$ cat src/rtl/mem_ctrl_if.sv
// Request/response and byte-bus bundle between the requesters, the RAM and mem_ctrl.
// master: requesters plus RAM side (drives reqs, mem_din); slave: mem_ctrl.
interface mem_ctrl_if #(
    parameter int ADDR_W = 32,
    parameter int DATA_W = 32
);
    logic              rdy;
    logic              clear;
    logic              if_req;
    logic [ADDR_W-1:0] if_addr;
    logic              if_done;
    logic [DATA_W-1:0] if_data;
    logic              ld_req;
    logic [5:0]        ld_size;
    logic              ld_signed;
    logic [ADDR_W-1:0] ld_addr;
    logic              ld_done;
    logic [DATA_W-1:0] ld_data;
    logic              st_req;
    logic [5:0]        st_size;
    logic [ADDR_W-1:0] st_addr;
    logic [DATA_W-1:0] st_data;
    logic              st_done;
    logic              io_buffer_full;
    logic [7:0]        mem_din;
    logic [7:0]        mem_dout;
    logic [ADDR_W-1:0] mem_a;
    logic              mem_wr;

    modport master (
        output rdy, clear,
        output if_req, if_addr,
        output ld_req, ld_size, ld_signed, ld_addr,
        output st_req, st_size, st_addr, st_data,
        output io_buffer_full, mem_din,
        input  if_done, if_data, ld_done, ld_data, st_done,
        input  mem_dout, mem_a, mem_wr
    );

    modport slave (
        input  rdy, clear,
        input  if_req, if_addr,
        input  ld_req, ld_size, ld_signed, ld_addr,
        input  st_req, st_size, st_addr, st_data,
        input  io_buffer_full, mem_din,
        output if_done, if_data, ld_done, ld_data, st_done,
        output mem_dout, mem_a, mem_wr
    );
endinterface

$ cat src/rtl/mem_ctrl.sv
// Byte-serial RAM responder for fetch, load and store requesters.
// Ports: clk, rst (sync, active-high), io_bus (mem_ctrl_if.slave).
module mem_ctrl #(
    parameter int         ADDR_W = 32,
    parameter int         DATA_W = 32,
    parameter logic [1:0] IO_SEL = 2'b11
) (
    input  logic      clk,
    input  logic      rst,
    mem_ctrl_if.slave io_bus
);

    typedef enum logic [1:0] {
        S_IDLE  = 2'd0,
        S_READ  = 2'd1,
        S_WRITE = 2'd2
    } state_t;

    typedef enum logic [1:0] {
        G_NONE = 2'd0,
        G_IF   = 2'd1,
        G_LD   = 2'd2,
        G_ST   = 2'd3
    } grant_t;

    state_t            r_state;
    state_t            w_state_nxt;
    grant_t            w_grant;

    logic              r_if_pend;
    logic [ADDR_W-1:0] r_if_addr;
    logic              r_ld_pend;
    logic [ADDR_W-1:0] r_ld_addr;
    logic [5:0]        r_ld_size;
    logic              r_ld_signed;
    logic              r_st_pend;
    logic [ADDR_W-1:0] r_st_addr;
    logic [5:0]        r_st_size;
    logic [DATA_W-1:0] r_st_data;

    logic              r_is_ld;
    logic [ADDR_W-1:0] r_addr;
    logic [5:0]        r_n;
    logic              r_sgn;
    logic [DATA_W-1:0] r_wdata;
    logic [5:0]        r_cnt;
    logic [23:0]       r_res;
    logic [ADDR_W-1:0] r_mem_a;
    logic [7:0]        r_mem_dout;
    logic              r_mem_wr;
    logic              r_if_done;
    logic              r_ld_done;
    logic              r_st_done;
    logic [DATA_W-1:0] r_if_data;
    logic [DATA_W-1:0] r_ld_data;

    logic              w_is_ld_nxt;
    logic [ADDR_W-1:0] w_addr_nxt;
    logic [5:0]        w_n_nxt;
    logic              w_sgn_nxt;
    logic [DATA_W-1:0] w_wdata_nxt;
    logic [5:0]        w_cnt_nxt;
    logic [23:0]       w_res_nxt;
    logic [ADDR_W-1:0] w_mem_a_nxt;
    logic [7:0]        w_dout_nxt;
    logic              w_wr_nxt;
    logic              w_if_done_nxt;
    logic              w_ld_done_nxt;
    logic              w_st_done_nxt;
    logic [DATA_W-1:0] w_if_data_nxt;
    logic [DATA_W-1:0] w_ld_data_nxt;

    logic              w_st_ok;
    logic              w_ld_ok;
    logic              w_if_ok;
    logic              w_rd_last;
    logic              w_wr_last;
    logic [23:0]       w_fill;
    logic [DATA_W-1:0] w_fmt;
    logic [7:0]        w_wbyte;

    // IO stores wait while the IO write buffer is full.
    assign w_st_ok = r_st_pend &&
        !(io_bus.io_buffer_full &&
          (r_st_addr[17:16] == IO_SEL));
    assign w_ld_ok = r_ld_pend && !io_bus.clear;
    assign w_if_ok = r_if_pend && !io_bus.clear;

    // r_cnt holds the index k of the upcoming edge Ek.
    assign w_rd_last = (r_cnt == r_n + 6'd1);
    assign w_wr_last = (r_cnt == r_n);

    // The final byte is taken straight from mem_din; it also
    // carries the sign bit 8n-1 for every size.
    always_comb begin
        w_fill = {24{r_sgn & io_bus.mem_din[7]}};
        case (r_n)
            6'd1:    w_fmt = {w_fill, io_bus.mem_din};
            6'd2:    w_fmt = {w_fill[15:0], io_bus.mem_din,
                              r_res[7:0]};
            default: w_fmt = {io_bus.mem_din, r_res};
        endcase
    end

    always_comb begin
        case (r_cnt[1:0])
            2'd1:    w_wbyte = r_wdata[15:8];
            2'd2:    w_wbyte = r_wdata[23:16];
            2'd3:    w_wbyte = r_wdata[31:24];
            default: w_wbyte = r_wdata[7:0];
        endcase
    end

    always_ff @(posedge clk) begin
        if (rst) begin
            r_state <= S_IDLE;
        end else if (io_bus.rdy) begin
            r_state <= w_state_nxt;
        end
    end

    always_comb begin
        w_state_nxt = r_state;
        w_grant     = G_NONE;
        unique case (r_state)
            S_IDLE: begin
                if (w_st_ok) begin
                    w_grant     = G_ST;
                    w_state_nxt = S_WRITE;
                end else if (w_ld_ok) begin
                    w_grant     = G_LD;
                    w_state_nxt = S_READ;
                end else if (w_if_ok) begin
                    w_grant     = G_IF;
                    w_state_nxt = S_READ;
                end
            end
            S_READ: begin
                if (io_bus.clear || w_rd_last)
                    w_state_nxt = S_IDLE;
            end
            S_WRITE: begin
                if (w_wr_last)
                    w_state_nxt = S_IDLE;
            end
            default: w_state_nxt = S_IDLE;
        endcase
    end

    always_comb begin
        w_is_ld_nxt   = r_is_ld;
        w_addr_nxt    = r_addr;
        w_n_nxt       = r_n;
        w_sgn_nxt     = r_sgn;
        w_wdata_nxt   = r_wdata;
        w_cnt_nxt     = r_cnt;
        w_res_nxt     = r_res;
        w_mem_a_nxt   = r_mem_a;
        w_dout_nxt    = r_mem_dout;
        w_wr_nxt      = r_mem_wr;
        w_if_done_nxt = 1'b0;
        w_ld_done_nxt = 1'b0;
        w_st_done_nxt = 1'b0;
        w_if_data_nxt = '0;
        w_ld_data_nxt = '0;
        unique case (r_state)
            S_IDLE: begin
                unique case (w_grant)
                    G_ST: begin
                        w_addr_nxt  = r_st_addr;
                        w_n_nxt     = r_st_size;
                        w_wdata_nxt = r_st_data;
                        w_mem_a_nxt = r_st_addr;
                        w_dout_nxt  = r_st_data[7:0];
                        w_wr_nxt    = 1'b1;
                        w_cnt_nxt   = 6'd1;
                    end
                    G_LD: begin
                        w_is_ld_nxt = 1'b1;
                        w_addr_nxt  = r_ld_addr;
                        w_n_nxt     = r_ld_size;
                        w_sgn_nxt   = r_ld_signed;
                        w_mem_a_nxt = r_ld_addr;
                        w_wr_nxt    = 1'b0;
                        w_cnt_nxt   = 6'd1;
                        w_res_nxt   = '0;
                    end
                    G_IF: begin
                        w_is_ld_nxt = 1'b0;
                        w_addr_nxt  = r_if_addr;
                        w_n_nxt     = 6'd4;
                        w_sgn_nxt   = 1'b0;
                        w_mem_a_nxt = r_if_addr;
                        w_wr_nxt    = 1'b0;
                        w_cnt_nxt   = 6'd1;
                        w_res_nxt   = '0;
                    end
                    default: ;
                endcase
            end
            S_READ: begin
                if (io_bus.clear) begin
                    w_mem_a_nxt = '0;
                    w_cnt_nxt   = '0;
                end else if (w_rd_last) begin
                    if (r_is_ld) begin
                        w_ld_done_nxt = 1'b1;
                        w_ld_data_nxt = w_fmt;
                    end else begin
                        w_if_done_nxt = 1'b1;
                        w_if_data_nxt = w_fmt;
                    end
                    w_mem_a_nxt = '0;
                    w_cnt_nxt   = '0;
                end else begin
                    if (r_cnt < r_n)
                        w_mem_a_nxt = r_addr + ADDR_W'(r_cnt);
                    // RAM data lags the address by two edges.
                    case (r_cnt)
                        6'd2:    w_res_nxt[7:0]   = io_bus.mem_din;
                        6'd3:    w_res_nxt[15:8]  = io_bus.mem_din;
                        6'd4:    w_res_nxt[23:16] = io_bus.mem_din;
                        default: ;
                    endcase
                    w_cnt_nxt = r_cnt + 6'd1;
                end
            end
            S_WRITE: begin
                if (w_wr_last) begin
                    w_wr_nxt      = 1'b0;
                    w_dout_nxt    = '0;
                    w_mem_a_nxt   = '0;
                    w_st_done_nxt = 1'b1;
                    w_cnt_nxt     = '0;
                end else begin
                    w_mem_a_nxt = r_addr + ADDR_W'(r_cnt);
                    w_dout_nxt  = w_wbyte;
                    w_cnt_nxt   = r_cnt + 6'd1;
                end
            end
            default: ;
        endcase
    end

    always_ff @(posedge clk) begin
        if (rst) begin
            r_if_pend   <= 1'b0;
            r_if_addr   <= '0;
            r_ld_pend   <= 1'b0;
            r_ld_addr   <= '0;
            r_ld_size   <= '0;
            r_ld_signed <= 1'b0;
            r_st_pend   <= 1'b0;
            r_st_addr   <= '0;
            r_st_size   <= '0;
            r_st_data   <= '0;
        end else if (io_bus.rdy) begin
            if (w_grant == G_ST) begin
                r_st_pend <= 1'b0;
            end else if (io_bus.st_req && !r_st_pend) begin
                r_st_pend <= 1'b1;
                r_st_addr <= io_bus.st_addr;
                r_st_size <= io_bus.st_size;
                r_st_data <= io_bus.st_data;
            end
            // Flush drops speculative requests, including new ones.
            if (io_bus.clear || w_grant == G_LD) begin
                r_ld_pend <= 1'b0;
            end else if (io_bus.ld_req && !r_ld_pend) begin
                r_ld_pend   <= 1'b1;
                r_ld_addr   <= io_bus.ld_addr;
                r_ld_size   <= io_bus.ld_size;
                r_ld_signed <= io_bus.ld_signed;
            end
            if (io_bus.clear || w_grant == G_IF) begin
                r_if_pend <= 1'b0;
            end else if (io_bus.if_req && !r_if_pend) begin
                r_if_pend <= 1'b1;
                r_if_addr <= io_bus.if_addr;
            end
        end
    end

    always_ff @(posedge clk) begin
        if (rst) begin
            r_is_ld    <= 1'b0;
            r_addr     <= '0;
            r_n        <= '0;
            r_sgn      <= 1'b0;
            r_wdata    <= '0;
            r_cnt      <= '0;
            r_res      <= '0;
            r_mem_a    <= '0;
            r_mem_dout <= '0;
            r_mem_wr   <= 1'b0;
            r_if_done  <= 1'b0;
            r_ld_done  <= 1'b0;
            r_st_done  <= 1'b0;
            r_if_data  <= '0;
            r_ld_data  <= '0;
        end else if (io_bus.rdy) begin
            r_is_ld    <= w_is_ld_nxt;
            r_addr     <= w_addr_nxt;
            r_n        <= w_n_nxt;
            r_sgn      <= w_sgn_nxt;
            r_wdata    <= w_wdata_nxt;
            r_cnt      <= w_cnt_nxt;
            r_res      <= w_res_nxt;
            r_mem_a    <= w_mem_a_nxt;
            r_mem_dout <= w_dout_nxt;
            r_mem_wr   <= w_wr_nxt;
            r_if_done  <= w_if_done_nxt;
            r_ld_done  <= w_ld_done_nxt;
            r_st_done  <= w_st_done_nxt;
            r_if_data  <= w_if_data_nxt;
            r_ld_data  <= w_ld_data_nxt;
        end
    end

    assign io_bus.if_done  = r_if_done;
    assign io_bus.if_data  = r_if_data;
    assign io_bus.ld_done  = r_ld_done;
    assign io_bus.ld_data  = r_ld_data;
    assign io_bus.st_done  = r_st_done;
    assign io_bus.mem_a    = r_mem_a;
    assign io_bus.mem_dout = r_mem_dout;
    // A frozen write byte must not reach the RAM.
    assign io_bus.mem_wr   = r_mem_wr & io_bus.rdy;

endmodule
$ cat src/flat_wrapper.sv
// flat-port wrapper written by rule: the top's interface ports become plain ports
module mem_ctrl_flat 
#(
    parameter int         ADDR_W = 32,
    parameter int         DATA_W = 32,
    parameter logic [1:0] IO_SEL = 2'b11
)
  (clk, rst, io_bus_rdy, io_bus_clear, io_bus_if_req, io_bus_if_addr, io_bus_ld_req, io_bus_ld_size, io_bus_ld_signed, io_bus_ld_addr, io_bus_st_req, io_bus_st_size, io_bus_st_addr, io_bus_st_data, io_bus_io_buffer_full, io_bus_mem_din, io_bus_if_done, io_bus_if_data, io_bus_ld_done, io_bus_ld_data, io_bus_st_done, io_bus_mem_dout, io_bus_mem_a, io_bus_mem_wr);
  mem_ctrl_if #(.ADDR_W(ADDR_W), .DATA_W(DATA_W)) io_bus_i ();
  input  logic clk;
  input  logic rst;
  input wire logic [$bits(io_bus_i.rdy)-1:0] io_bus_rdy;
  input wire logic [$bits(io_bus_i.clear)-1:0] io_bus_clear;
  input wire logic [$bits(io_bus_i.if_req)-1:0] io_bus_if_req;
  input wire logic [$bits(io_bus_i.if_addr)-1:0] io_bus_if_addr;
  input wire logic [$bits(io_bus_i.ld_req)-1:0] io_bus_ld_req;
  input wire logic [$bits(io_bus_i.ld_size)-1:0] io_bus_ld_size;
  input wire logic [$bits(io_bus_i.ld_signed)-1:0] io_bus_ld_signed;
  input wire logic [$bits(io_bus_i.ld_addr)-1:0] io_bus_ld_addr;
  input wire logic [$bits(io_bus_i.st_req)-1:0] io_bus_st_req;
  input wire logic [$bits(io_bus_i.st_size)-1:0] io_bus_st_size;
  input wire logic [$bits(io_bus_i.st_addr)-1:0] io_bus_st_addr;
  input wire logic [$bits(io_bus_i.st_data)-1:0] io_bus_st_data;
  input wire logic [$bits(io_bus_i.io_buffer_full)-1:0] io_bus_io_buffer_full;
  input wire logic [$bits(io_bus_i.mem_din)-1:0] io_bus_mem_din;
  output wire logic [$bits(io_bus_i.if_done)-1:0] io_bus_if_done;
  output wire logic [$bits(io_bus_i.if_data)-1:0] io_bus_if_data;
  output wire logic [$bits(io_bus_i.ld_done)-1:0] io_bus_ld_done;
  output wire logic [$bits(io_bus_i.ld_data)-1:0] io_bus_ld_data;
  output wire logic [$bits(io_bus_i.st_done)-1:0] io_bus_st_done;
  output wire logic [$bits(io_bus_i.mem_dout)-1:0] io_bus_mem_dout;
  output wire logic [$bits(io_bus_i.mem_a)-1:0] io_bus_mem_a;
  output wire logic [$bits(io_bus_i.mem_wr)-1:0] io_bus_mem_wr;
  assign io_bus_i.rdy = io_bus_rdy;
  assign io_bus_i.clear = io_bus_clear;
  assign io_bus_i.if_req = io_bus_if_req;
  assign io_bus_i.if_addr = io_bus_if_addr;
  assign io_bus_i.ld_req = io_bus_ld_req;
  assign io_bus_i.ld_size = io_bus_ld_size;
  assign io_bus_i.ld_signed = io_bus_ld_signed;
  assign io_bus_i.ld_addr = io_bus_ld_addr;
  assign io_bus_i.st_req = io_bus_st_req;
  assign io_bus_i.st_size = io_bus_st_size;
  assign io_bus_i.st_addr = io_bus_st_addr;
  assign io_bus_i.st_data = io_bus_st_data;
  assign io_bus_i.io_buffer_full = io_bus_io_buffer_full;
  assign io_bus_i.mem_din = io_bus_mem_din;
  assign io_bus_if_done = io_bus_i.if_done;
  assign io_bus_if_data = io_bus_i.if_data;
  assign io_bus_ld_done = io_bus_i.ld_done;
  assign io_bus_ld_data = io_bus_i.ld_data;
  assign io_bus_st_done = io_bus_i.st_done;
  assign io_bus_mem_dout = io_bus_i.mem_dout;
  assign io_bus_mem_a = io_bus_i.mem_a;
  assign io_bus_mem_wr = io_bus_i.mem_wr;
  mem_ctrl #(.ADDR_W(ADDR_W), .DATA_W(DATA_W), .IO_SEL(IO_SEL)) u_core (.clk(clk), .rst(rst), .io_bus(io_bus_i));
endmodule
$ cat config.mk
export PLATFORM = asap7
export DESIGN_NAME = mem_ctrl_flat
export DESIGN_NICKNAME = d
export VERILOG_FILES = /design/src/rtl/mem_ctrl_if.sv /design/src/rtl/mem_ctrl.sv /design/src/flat_wrapper.sv
export SDC_FILE = /design/constraint.sdc
export NUM_CORES = 1
export LEC_CHECK = 0
export BUFFER_PORTS_ARGS = -buffer_cell BUFx4_ASAP7_75t_R
export CORE_ASPECT_RATIO = 0.7
export CORE_MARGIN = 1
export CORE_UTILIZATION = 50
export CORNER = TC
export CTS_BUF_LIST = BUFx4_ASAP7_75t_R
export DETAILED_ROUTE_END_ITERATION = 16
export PLACE_DENSITY = 0.8
export SYNTH_ARGS = -nofsm -noshare
export SYNTH_HDL_FRONTEND = slang
export SYNTH_SLANG_ARGS = --single-unit
$ cat constraint.sdc
# times in ps, capacitances in fF
create_clock -name clk -period 400 [get_ports clk]
set_input_delay 0 -clock clk [delete_from_list [all_inputs] [get_ports clk]]
set_output_delay 0 -clock clk [all_outputs]
set_load 10 [all_outputs]
# After elaboration in Yosys (flattened, before gate mapping)
# Index checks and enable logic that the tools add are counted.
[word_totals]
register_bits = 356
input_bits = 157
elab_cells = 173
[classes]
mux = 63
bitwise_logic = 5
addsub = 3
order_cmp = 1
n_reduce_logical = 43
eq_ne = 30
[ops]
columns = ["cell", "count"]
rows = [
  ["$mux W32", 12],
  ["$pmux W32 S3", 2],
  ["$mux W24", 3],
  ["$pmux W32 S2", 1],
  ["$pmux W24 S2", 1],
  ["$mux W8", 5],
  ["$pmux W6 S3", 2],
  ["$add A32 B6 Y32", 1],
  ["$mux W6", 4],
  ["$pmux W8 S3", 1],
  ["$reduce_and A3 Y1", 8],
  ["$eq A6 B2 Y1 const B", 3],
  ["$mux W1", 18],
  ["$reduce_and A6 Y1", 3],
  ["$mux W2", 8],
  ["$pmux W8 S2", 1],
  ["$add A6 B1 Y6 const B", 2],
  ["$eq A2 B2 Y1 const B", 6],
  ["$eq A6 B6 Y1", 2],
  ["$ne A2 B2 Y1 const B", 6],
  ["$reduce_and A4 Y1", 3],
  ["$reduce_bool A2 Y1", 6],
  ["$ne A2 B1 Y1 const B", 4],
  ["$ne A4 B1 Y1 const B", 2],
  ["other kinds (18)", 41],
]

# Logic depth before layout (Yosys ltp)
# Gate-level depths: netlist of the first run.
[depth]
word_depth = 10
mapped_depth = 11
mapped_depth_nobuf = 9

# Worst setup path after synthesis of the first run
# No wires, ideal clock.
[synth_timing]
kind = "reg-to-reg"
from = "register u_core.r_cnt[1]"
to = "register u_core.r_mem_a[30], in the netlist u_core.io_bus.mem_a[30]"
path_buffers = 1
slack_ps = -30.7
required_ps = 379.5
setup_ps = 20.5
arrival_time_ps = 410.2
synth_period_minus_slack_ps = 430.7
path_stages_with_launch = 11
cell_sequence = "DFFHQNx1 INVx1 BUFx2 FAx1 MAJx2 OA211x2 OR4x1 OR5x1 XOR2x2 AO221x1 OA211x2"
[synth_between]
elab_chain_cells = 5
word_cells_on_any_way = 11
classes_between = "add/sub (1); order compare (1); eq/ne (3); mux (5); reduce/logical (1)"
[synth_rtl]
columns = ["item", "line", "text"]
rows = [
  ["start, declared", "mem_ctrl.sv:46", "logic [5:0] r_cnt;"],
  ["start signal, assigned", "mem_ctrl.sv:307", "r_cnt <= w_cnt_nxt;"],
  ["$add A32 B6 Y32", "mem_ctrl.sv:217, mem_ctrl.sv:236", ""],
  ["$mux W32", "mem_ctrl.sv:216", "if (r_cnt < r_n)"],
  ["$mux W32", "mem_ctrl.sv:205", "end else if (w_rd_last) begin"],
  ["$mux W32", "mem_ctrl.sv:202", "if (io_bus.clear) begin"],
  ["$pmux W32 S3", "mem_ctrl.sv:166", "unique case (r_state)"],
  ["end signal, assigned", "mem_ctrl.sv:309", "r_mem_a <= w_mem_a_nxt;"],
  ["end, declared", "mem_ctrl.sv:48", "logic [ADDR_W-1:0] r_mem_a;"],
]
# Parallel ways exist; a longest one is shown, timed or not. The select of a mux whose other input is x is not followed.
# A chain may end at the register's enable or synchronous reset.

# Worst setup path after layout of the first run
[layout_timing]
from = "register u_core.r_cnt[0]"
to = "register u_core.r_mem_a[15], in the netlist u_core.io_bus.mem_a[15]"
# The elaborated chain is that of the path after synthesis.

==> flow_metrics.env, run 1 <==
export IMPL_synth_fa_ha_area_share_pct=0.397
export IMPL_gp_congestion=0.617
export IMPL_drt_wl_total_um=7920
export IMPL_n_antenna_cell=0
export IMPL_compound_cell_area_share_of_the_yosys_netlist_pct=29.6
export IMPL_worstSkewPairLatency_ps=112
export IMPL_largest_family_of_logic_cells_by_synthesized_area="compound AO/OA/AOI/OAI gates"
export IMPL_timing_hold_worst_class="in -> reg"
export IMPL_critPathArrivalTime_ps=483
export IMPL_drt_pass1_iter_count=6
export IMPL_clk_transition_reported_paths_ps=19
export IMPL_syn_inst=1836
export IMPL_dpl_cell_area_sq_um=275
export IMPL_hold_viol_final=0
export IMPL_chipWidth_um=28.7
export IMPL_clock_tree_htree_level_count=2
export IMPL_setup_worst_path_end_class="flop"
export IMPL_cts_tree="built"
export IMPL_p_leak_nw=337
export IMPL_initial_core_util_pct=51.0
export IMPL_result_of_the_run="complete, no violations"
export IMPL_max_freq_ghz=2.54
export IMPL_synthesis_yosys_warnings=1
export IMPL_dpl_hpwl_um=4270
export IMPL_worstHoldStart="io_bus_st_req"
export IMPL_synth_xor_area_share_pct=2.18
export IMPL_top_layer="M7"
export IMPL_rr_startpoint="u_core.r_cnt[0]"
export IMPL_clock_tree_root_cell="BUFx4_ASAP7_75t_R"
export IMPL_maxCapViolations=0
export IMPL_holdPathEnd="u_core.r_st_pend"
export IMPL_number_of_placed_i_o_pins=265
export IMPL_tightestPinTransition_ps=286
export IMPL_stdcell_area_sq_um=340
export IMPL_port_buffers=264
export IMPL_grt_start_max_net_pins=76
export IMPL_fp_row_count=68
export IMPL_synth_area_per_cell_sq_um=0.136
export IMPL_synth_cell_types=40
export IMPL_fin_nets=2980
export IMPL_number_of_drc_violations_after_detailed_routing_iteration_0=671
export IMPL_postSynthNetCount=1994
export IMPL_critical_path_startpoint_type="flop"
export IMPL_worstHoldPathCells=4
export IMPL_setup_violations_final=0
export IMPL_rsz0062_at_grt="no"
export IMPL_clock_tree_buffer_depth=3
export IMPL_routed_len_inst_um=2.62
export IMPL_via_per_inst=7.64
export IMPL_wire_length_of_the_first_global_routing_pass_um=10400
export IMPL_synth_seq_area_share_pct=41.5
export IMPL_post_synthesis_cell_area_sq_um=250
export IMPL_power_per_cell_area_mw_per_mm2=7540
export IMPL_r2r_worst_path_cells=8
export IMPL_cp_data_required_time_ps=489
export IMPL_vias=23100
export IMPL_r2r_end="u_core.io_bus.mem_a[15]"
export IMPL_ff2ff_setup_slack_ps=6
export IMPL_timing_final_crit_share_pct=98.4
export IMPL_cts_num_sinks=356
export IMPL_m4RoutedLength_um=1120
export IMPL_m3_length_um=3800
export IMPL_tritoncts_num_buffers=57
export IMPL_drive_above_1_share_pct=58.8
export IMPL_vdd_drop_max_mv=2.78
export IMPL_fp_dieArea_sq_um=595
export IMPL_fin_worst_skew_ps=14.2
export IMPL_max_slew_margin_pct=10.7
export IMPL_ys_seq_elements=356
export IMPL_height_of_the_die_um=20.7
export IMPL_groute_usage_overall_pct=13.4
export IMPL_core_sq_um=490
export IMPL_routedLengthm2_um=2510
export IMPL_setup_worst_path_class="reg -> reg"
export IMPL_vias_in_the_first_global_route=19300
export IMPL_postRouteAntennaNets=0
export IMPL_overall_power_of_the_completed_layout_mw=2.57
export IMPL_gr_total_overflow=0
export IMPL_timing_max_transition_violations_final=0
export IMPL_area_delta_synth_final_pct=36.2
export IMPL_highest_fanout_seen_on_the_critical_path=17
export IMPL_remaining_drc_errors=0
export IMPL_final_min_clock_period_ps=394
export IMPL_simple_gate_fraction_of_synth_area_pct=17.5
==> registers in the layout (all words and copies together), names as in the netlist, 2 cells and up <==
| signal | cells |
|---|---|
| u_core.io_bus.if_data | 32 |
| u_core.io_bus.ld_data | 32 |
| u_core.io_bus.mem_a | 32 |
| u_core.r_addr | 32 |
| u_core.r_if_addr | 32 |
| u_core.r_ld_addr | 32 |
| u_core.r_st_addr | 32 |
| u_core.r_st_data | 32 |
| u_core.r_wdata | 32 |
| u_core.r_res | 24 |
| u_core.io_bus.mem_dout | 8 |
| u_core.r_cnt | 6 |
| u_core.r_ld_size | 6 |
| u_core.r_n | 6 |
| u_core.r_st_size | 6 |
| u_core.r_state | 2 |
==> cell usage after synthesis (all sizes together) <==
cell / n / area share, %
AOI211: 15 / 1.1
AOI21: 13 / 0.61
OA22: 31 / 1.8
OAI21: 38 / 1.8
DFFHQN: 356 / 42
AOI221: 15 / 1.2
XNOR2: 14 / 0.90
XOR2: 20 / 1.3
OA221: 2 / 0.19
AND5: 2 / 0.093
NAND2: 241 / 8.4
BUF: 165 / 5.3
OR2: 29 / 1.0
OR4: 16 / 0.65
AO32: 10 / 0.47
AO31: 1 / 0.093
AND4: 3 / 0.12
AND2: 85 / 3.4
MAJ: 6 / 0.32
OA31: 2 / 0.18
NOR2: 19 / 0.67
OAI22: 69 / 4.0
INV: 199 / 3.5
NAND3: 2 / 0.13
OA21: 24 / 0.98
AOI22: 2 / 0.12
FA: 1 / 0.082
AO22: 10 / 0.53
OA222: 6 / 0.42
AND3: 26 / 0.91
OR5: 6 / 0.28
AO21: 67 / 2.3
OA211: 267 / 12
AO221: 23 / 1.3
OR3: 51 / 1.8
==> cell usage in the layout, fill, tap and decap left out, types with 10 or more instances in the layout <==
master,instances
BUFx2_ASAP7_75t_R,760
DFFHQNx1_ASAP7_75t_R,356
BUFx4_ASAP7_75t_R,346
OA211x2_ASAP7_75t_R,267
NAND2x1_ASAP7_75t_R,241
INVx1_ASAP7_75t_R,195
OAI22x1_ASAP7_75t_R,69
AO21x1_ASAP7_75t_R,67
AND2x2_ASAP7_75t_R,66
BUFx3_ASAP7_75t_R,54
OR3x1_ASAP7_75t_R,51
OAI21x1_ASAP7_75t_R,38
OA22x2_ASAP7_75t_R,31
OR2x2_ASAP7_75t_R,28
AND3x1_ASAP7_75t_R,25
OA21x2_ASAP7_75t_R,24
AO221x1_ASAP7_75t_R,23
XOR2x2_ASAP7_75t_R,20
AND2x4_ASAP7_75t_R,19
NOR2x1_ASAP7_75t_R,18
OR4x1_ASAP7_75t_R,16
AOI211x1_ASAP7_75t_R,15
AOI221x1_ASAP7_75t_R,15
XNOR2x2_ASAP7_75t_R,14
AOI21x1_ASAP7_75t_R,13
BUFx6f_ASAP7_75t_R,13
INVx2_ASAP7_75t_R,12
AO22x1_ASAP7_75t_R,10
AO32x1_ASAP7_75t_R,10
==> repair_timing <==
item                                    CTS  global route
hold endpoints to repair                243           198
gates resized for setup                   0             4
endpoints found under the setup margin    0            54
setup buffers                             0             4
hold buffers                            453           307
==> report_power, final <==
group | internal, mW | leakage [nW] | switching [mW] | total (mW)
clock network | 0.370 | 10.5 | 0.407 | 0.777
logic | 0.307 | 247 | 0.300 | 0.607
registers | 1.14 | 79.1 | 0.0446 | 1.18
total | 1.81 | 337 | 0.751 | 2.57
==> worst max-delay path by stage <==
stage                     slack (ps)                         to       startpoint  depth (start not counted)
after floorplan                   -6    u_core.io_bus.mem_a[30]  u_core.r_cnt[0]                         11
after global placement            10    u_core.io_bus.mem_a[15]  u_core.r_cnt[1]                          8
after detailed placement          10    u_core.io_bus.mem_a[15]  u_core.r_cnt[1]                          8
after CTS                          5    u_core.io_bus.mem_a[15]  u_core.r_cnt[1]                          8
after global routing               1  u_core.io_bus.ld_data[16]  u_core.r_cnt[4]                          8
final                              6    u_core.io_bus.mem_a[15]  u_core.r_cnt[0]                          8
==> final cells by class <==
class	count	area, sq um
clock buffers	82	8.37
clock inverters	11	0.933
fillers	2017	149
inverters	199	8.79
multi-input cells	1116	124
flip-flops and latches	356	104
well taps	171	4.99
repair buffers	1092	89.2
==> per-layer routing <==
metal | vias up | GRT usage, %
M7 | - | 0
M4 | 473 | 4.52
M5 | 4 | 3.72
M1 | 8403 | -
M2 | 12000 | 32.4
M3 | 2233 | 25.2
M6 | 4 | 0
==> worst max-delay path, cell delays in order, from the launching register on <==
cell and delay, ps:
DFFHQNx1_ASAP7_75t_R 65, BUFx3_ASAP7_75t_R 42, OA222x2_ASAP7_75t_R 37, OR3x1_ASAP7_75t_R 38, OA22x2_ASAP7_75t_R 45, OR5x1_ASAP7_75t_R 57
XOR2x2_ASAP7_75t_R 36, AO22x1_ASAP7_75t_R 21, OA211x2_ASAP7_75t_R 26
==> through the flow <==
stage | worst slack (ps) | TNS [ps] | cells | hold WS [ps] | utilization, %
3_3_place_gp | 10.1 | 0 | 2170 | 43.2 | 56.2
6_report | 6.29 | 0 | 3027 | 11.1 | 69.5
5_1_grt | 1.11 | 0 | 3027 | 5.12 | 69.5
2_1_floorplan | -6.05 | -6.05 | 1836 | 19.4 | -
4_1_cts | 5.26 | 0 | 2716 | -49.9 | 64.8
3_5_place_dp | 10.5 | 0 | 2170 | 43.4 | 56.2
==> cell families (layout without fill, tap and decap cells) <==
logic type | after synthesis | after routing
flops | 356 | 356
fa+ha+maj | 7 | 7
buf+inv | 364 | 1384
xor+xnor | 34 | 34
compound gates | 595 | 595
simple gates | 480 | 480
(Power assumes the default switching activity.)
==> run 2: changes to the inputs <==
CELL_PAD_IN_SITES_DETAIL_PLACEMENT = 0   (was not set)
CELL_PAD_IN_SITES_GLOBAL_PLACEMENT = 1   (was not set)
CORE_UTILIZATION = 27   (was 50)
PLACE_DENSITY = 0.6   (was 0.8)
==> flow_metrics.env, run 2 (same netlist as run 1, synthesis figures left out) <==
export IMPL_worstSkewPairLatency_ps=109
export IMPL_rr_startpoint="u_core.r_n[3]"
export IMPL_routed_len_inst_um=2.46
export IMPL_clock_tree_root_cell="BUFx4_ASAP7_75t_R"
export IMPL_vias_in_the_first_global_route=19100
export IMPL_height_of_the_die_um=27.5
export IMPL_critical_path_startpoint_type="flop"
export IMPL_power_per_cell_area_mw_per_mm2=7550
export IMPL_r2r_worst_path_cells=9
export IMPL_dpl_cell_area_sq_um=278
export IMPL_timing_max_transition_violations_final=0
export IMPL_fp_row_count=93
export IMPL_worstHoldPathCells=6
export IMPL_cts_tree="built"
export IMPL_area_delta_synth_final_pct=37.9
export IMPL_mostFrequentLayoutCells="BUFx2_ASAP7_75t_R (757), DFFHQNx1_ASAP7_75t_R (354), BUFx4_ASAP7_75t_R (353)"
export IMPL_postRouteAntennaNets=0
export IMPL_dpl_hpwl_um=5190
export IMPL_drt_wl_total_um=7670
export IMPL_max_slew_margin_pct=13.2
export IMPL_place_inst=2240
export IMPL_number_of_placed_i_o_pins=265
export IMPL_final_min_clock_period_ps=391
export IMPL_initial_core_util_pct=27.4
export IMPL_final_common_cell="BUFx2_ASAP7_75t_R"
export IMPL_clk_transition_reported_paths_ps=19
export IMPL_gp_congestion=0.565
export IMPL_tightestPinTransition_ps=278
export IMPL_n_antenna_cell=0
export IMPL_pwr_share_clk_pct=31.6
export IMPL_power_share_sequential_pct=45.4
export IMPL_grt_start_max_net_pins=106
export IMPL_core_sq_um=911
export IMPL_fp_dieArea_sq_mm=0.00105
export IMPL_gr_usage_m2_pct=20.9
export IMPL_port_buffers=264
export IMPL_reported_net_switching_power_mw=0.748
export IMPL_drive_above_1_share_pct=59.2
export IMPL_clock_tree_htree_level_count=3
export IMPL_vdd_drop_max_mv=2.22
export IMPL_power_switching_fraction_pct=28.7
export IMPL_r2r_end="u_core.io_bus.if_data[28]"
export IMPL_cts_num_sinks=356
export IMPL_timing_hold_worst_class="in -> reg"
export IMPL_max_freq_ghz=2.56
export IMPL_number_of_drc_violations_after_detailed_routing_iteration_0=552
export IMPL_groute_layer_m3_usage_pct=14.0
export IMPL_chipWidth_um=38.4
export IMPL_worst_hold_slack_ps=10.8
export IMPL_rsz0062_at_grt="yes"
export IMPL_vias=21900
export IMPL_maxCapViolations=0
export IMPL_design_internal_power_mw=1.85
export IMPL_clock_tree_buffer_depth=3
export IMPL_timing_final_crit_share_pct=97.7
export IMPL_globalRoute_busiestLayer="M2"
export IMPL_tritoncts_num_buffers=66
export IMPL_drt_pass1_iter_count=8
export IMPL_result_of_the_run="complete, no violations"
export IMPL_remaining_drc_errors=0
export IMPL_wire_length_of_the_first_global_routing_pass_um=10700
export IMPL_fin_nets=3002
export IMPL_ff2ff_setup_slack_ps=9
export IMPL_n_fill_cell=4275
export IMPL_gr_total_overflow=0
export IMPL_setup_worst_path_end_class="flop"
export IMPL_worstHoldStart="io_bus_ld_req"
export IMPL_setup_worst_path_class="reg -> reg"
export IMPL_overall_power_of_the_completed_layout_mw=2.60
export IMPL_globalRoutem4Util_pct=2.75
export IMPL_via_per_inst=7.03
export IMPL_power_share_combinational_pct=23.0
export IMPL_critPathArrivalTime_ps=482
export IMPL_holdPathEnd="u_core.r_ld_pend"
export IMPL_fin_worst_skew_ps=10.7
export IMPL_setup_violations_final=0
export IMPL_p_leak_nw=342
export IMPL_hold_viol_final=0
export IMPL_highest_fanout_seen_on_the_critical_path=18
export IMPL_cp_data_required_time_ps=491
export IMPL_stdcell_area_sq_um=345
export IMPL_groute_usage_overall_pct=8.08
export IMPL_fin_cells=3116
run 2: changes by cell type in the layout (fill, tap and decap cells not counted), sizes merged:
| cell | delta |
|---|---|
| BUF | +20 |
| INV | +8 |
| CKINVDC | -1 |
run 2: area by class of cell:
type,instances,area (sq um),share of cell area (%)
Multi-Input combinational cell,1116,124,36.1
Sequential cell,356,104,30.1
Timing Repair Buffer,1105,90.7,26.3
Clock buffer,89,9.08,2.64
Inverter,199,8.76,2.54
Tap cell,233,6.79,1.97
Clock inverter,18,1.22,0.355
run 2: metal layers:
metal / share of wire (%) / vias to the layer above / wire length (um)
M1: - / 8452 / -
M2: 44 / 11900 / 3350
M7: 0 / - / 0
M4: 8.6 / 289 / 657
M3: 44 / 1233 / 3360
M6: 0 / 0 / 0
M5: 3.8 / 0 / 295
run 2: worst max-delay path, cell delays in order, from the launching register on:
cell	delay, ps
DFFHQNx1_ASAP7_75t_R	54
OR4x1_ASAP7_75t_R	48
OR4x1_ASAP7_75t_R	40
OA211x2_ASAP7_75t_R	43
OR3x2_ASAP7_75t_R	42
OR3x1_ASAP7_75t_R	39
BUFx6f_ASAP7_75t_R	29
OAI22x1_ASAP7_75t_R	23
AND2x4_ASAP7_75t_R	28
BUFx2_ASAP7_75t_R	17
run 2: through the flow:
step	utilization, %	setup TNS, ps	setup slack (ps)
global route	37.8	-1.93	-1.93
floorplan	-	-6.05	-6.05
finish	37.8	0	9.30
global placement	30.5	0	18.3
CTS	35.4	0	4.84
detailed placement	30.5	0	18.0
run 2: what timing repair did:
action,in CTS,in global routing
setup endpoints to repair,0,15
gates resized for setup,0,7
hold endpoints to repair,254,146
hold buffers,472,285
setup buffers,0,12
run 2: worst max path at each step:
stage / cells past startpoint / endpoint / startpoint / slack (ps)
3_3_place_gp: 7 / u_core.io_bus.mem_a[30] / u_core.r_cnt[4] / 18
3_5_place_dp: 7 / u_core.io_bus.mem_a[15] / u_core.r_cnt[3] / 18
6_report: 9 / u_core.io_bus.if_data[28] / u_core.r_n[3] / 9
4_1_cts: 9 / u_core.io_bus.if_data[28] / u_core.r_cnt[4] / 5
5_1_grt: 9 / u_core.io_bus.if_data[28] / u_core.r_n[0] / -2
2_1_floorplan: 11 / u_core.io_bus.mem_a[30] / u_core.r_cnt[0] / -6
run 2: power by group through the flow:
stage / Clock [mW] / Combinational (mW) / Sequential (mW)
after CTS: 0.833 / 0.548 / 1.18
after global placement: 0 / 0.465 / 1.22
after global routing: 0.877 / 0.624 / 1.18
final: 0.824 / 0.598 / 1.18
after detailed placement: 0 / 0.465 / 1.22
after floorplan: 0 / 0.349 / 1.21
==> run 3: changes to the inputs <==
CELL_PAD_IN_SITES_DETAIL_PLACEMENT = not set   (was 0)
CELL_PAD_IN_SITES_GLOBAL_PLACEMENT = not set   (was 1)
PLACE_DENSITY = 0.52   (was 0.6)
SLEW_MARGIN = 5   (was not set)
==> flow_metrics.env, run 3 (same netlist as run 1, synthesis figures left out) <==
export IMPL_n_fill_cell=4148
export IMPL_gr_total_overflow=0
export IMPL_maxCapViolations=0
export IMPL_slowest_stage_delay_on_critical_path_ps=54
export IMPL_initial_core_util_pct=27.4
export IMPL_m3_length_um=3460
export IMPL_number_of_placed_i_o_pins=265
export IMPL_postRouteAntennaNets=0
export IMPL_vdd_drop_max_mv=1.92
export IMPL_place_ws_ps=7.93
export IMPL_remaining_drc_errors=0
export IMPL_drive_above_1_share_pct=59.0
export IMPL_cp_data_required_time_ps=490
export IMPL_worst_path_dominant_cell_family="simple AND/OR/NAND/NOR gates"
export IMPL_cts_tree="built"
export IMPL_drt_pass1_iter_count=4
export IMPL_routedLengthm2_um=3310
export IMPL_clock_tree_htree_level_count=3
export IMPL_timing_max_transition_violations_final=33
export IMPL_clock_tree_buffer_depth=3
export IMPL_final_setup_worst_slack_ps=5.85
export IMPL_port_buffers=264
export IMPL_height_of_the_die_um=27.5
export IMPL_timing_final_crit_share_pct=98.5
export IMPL_final_min_clock_period_ps=394
export IMPL_p_leak_nw=341
export IMPL_crit_path_cell_trace="OR4x1 > OR4x1 > OA211x2 > OR3x1 > OR3x1 > BUFx6f > BUFx3 > OAI22x1 > AND2x4"
export IMPL_setup_violations_final=0
export IMPL_area_delta_synth_final_pct=37.6
export IMPL_fin_worst_skew_ps=10.5
export IMPL_cp_num_buf_inv=2
export IMPL_worst_hold_slack_ps=7.38
export IMPL_hold_viol_final=0
export IMPL_via_per_inst=7.10
export IMPL_final_common_cell="BUFx2_ASAP7_75t_R"
export IMPL_setup_worst_path_end_class="flop"
export IMPL_groute_usage_overall_pct=8.14
export IMPL_fin_cells=3105
export IMPL_critical_path_startpoint_type="flop"
export IMPL_timing_hold_worst_class="in -> reg"
export IMPL_m4RoutedLength_um=690
export IMPL_rsz0062_at_grt="no"
export IMPL_place_inst=2245
export IMPL_grt_start_max_net_pins=81
export IMPL_fp_dieArea_sq_mm=0.00105
export IMPL_dpl_hpwl_um=5090
export IMPL_cts_num_sinks=356
export IMPL_drt_wl_total_um=7770
export IMPL_gp_congestion=0.559
export IMPL_power_per_cell_area_mw_per_mm2=7590
export IMPL_max_slew_margin_pct=-10.5
export IMPL_tightestPinTransition_ps=354
export IMPL_core_sq_um=911
export IMPL_worstSkewPairLatency_ps=107
export IMPL_fp_row_count=93
export IMPL_overall_power_of_the_completed_layout_mw=2.61
export IMPL_clk_transition_reported_paths_ps=19
export IMPL_setup_tns_ps=0
export IMPL_mostFrequentLayoutCells="BUFx2_ASAP7_75t_R (750), BUFx4_ASAP7_75t_R (357), DFFHQNx1_ASAP7_75t_R (355)"
export IMPL_tritoncts_num_buffers=66
export IMPL_wire_length_of_the_first_global_routing_pass_um=10800
export IMPL_fin_nets=2992
export IMPL_failing_checks="max-slew violations"
export IMPL_number_of_drc_violations_after_detailed_routing_iteration_0=568
export IMPL_top_layer="M5"
export IMPL_vias=22000
export IMPL_setup_worst_path_class="reg -> reg"
export IMPL_chipWidth_um=38.4
export IMPL_routed_len_inst_um=2.50
export IMPL_result_of_the_run="finished with violations"
export IMPL_highest_fanout_seen_on_the_critical_path=8
export IMPL_max_freq_ghz=2.54
export IMPL_critPathArrivalTime_ps=484
export IMPL_n_antenna_cell=0
export IMPL_crit_slowest_cell="DFFHQNx1_ASAP7_75t_R"
export IMPL_vias_in_the_first_global_route=19200
export IMPL_clock_tree_root_cell="BUFx4_ASAP7_75t_R"
==> run 3: through the flow <==
stage / cell area (sq um) / util, %
after floorplan: 250 / -
after global placement: 279 / 30.6
after detailed placement: 279 / 30.6
after CTS: 323 / 35.5
after global routing: 344 / 37.7
final: 344 / 37.7
==> run 3: cell type report <==
type	count	area, sq um	area share (%)
Tap cell	233	6.79	1.98
Inverter	199	8.76	2.55
Clock inverter	13	0.846	0.246
Multi-Input combinational cell	1116	124	36.1
Clock buffer	93	9.49	2.76
Timing Repair Buffer	1095	89.9	26.1
Sequential cell	356	104	30.2
==> run 3: worst paths after layout <==
check	start	endpoint	slack, ps	cells after the start
max	u_core.r_n[3]	u_core.io_bus.ld_data[23]	6	9
min	rst	u_core.r_state[1]	7	4
max reg2reg	u_core.r_n[3]	u_core.io_bus.ld_data[23]	6	9
min reg2reg	u_core.io_bus.mem_a[4]	u_core.io_bus.mem_a[4]	59	1
==> run 3: worst min-delay path: stages <==
cell	delay [ps]
BUFx2_ASAP7_75t_R	14
BUFx4_ASAP7_75t_R	26
BUFx2_ASAP7_75t_R	59
AOI21x1_ASAP7_75t_R	19
==> run 3: where the power goes <==
group	switching, mW	total (mW)	internal (mW)
logic	0.293	0.599	0.306
clock network	0.407	0.828	0.421
registers	0.0414	1.18	1.14
==> run 3: per-layer routing <==
layer	up-vias	track usage (%)
M1	8431	-
M2	12000	20.7
M3	1315	14.3
M4	306	2.71
M5	0	2.41
M6	0	0
M7	-	0
==> run 3: repair_timing <==
item / in CTS / in global routing
gates resized for setup: 0 / 3
setup endpoints to repair: 0 / 60
setup buffers: 0 / 4
hold buffers: 471 / 279
hold endpoints to repair: 254 / 140
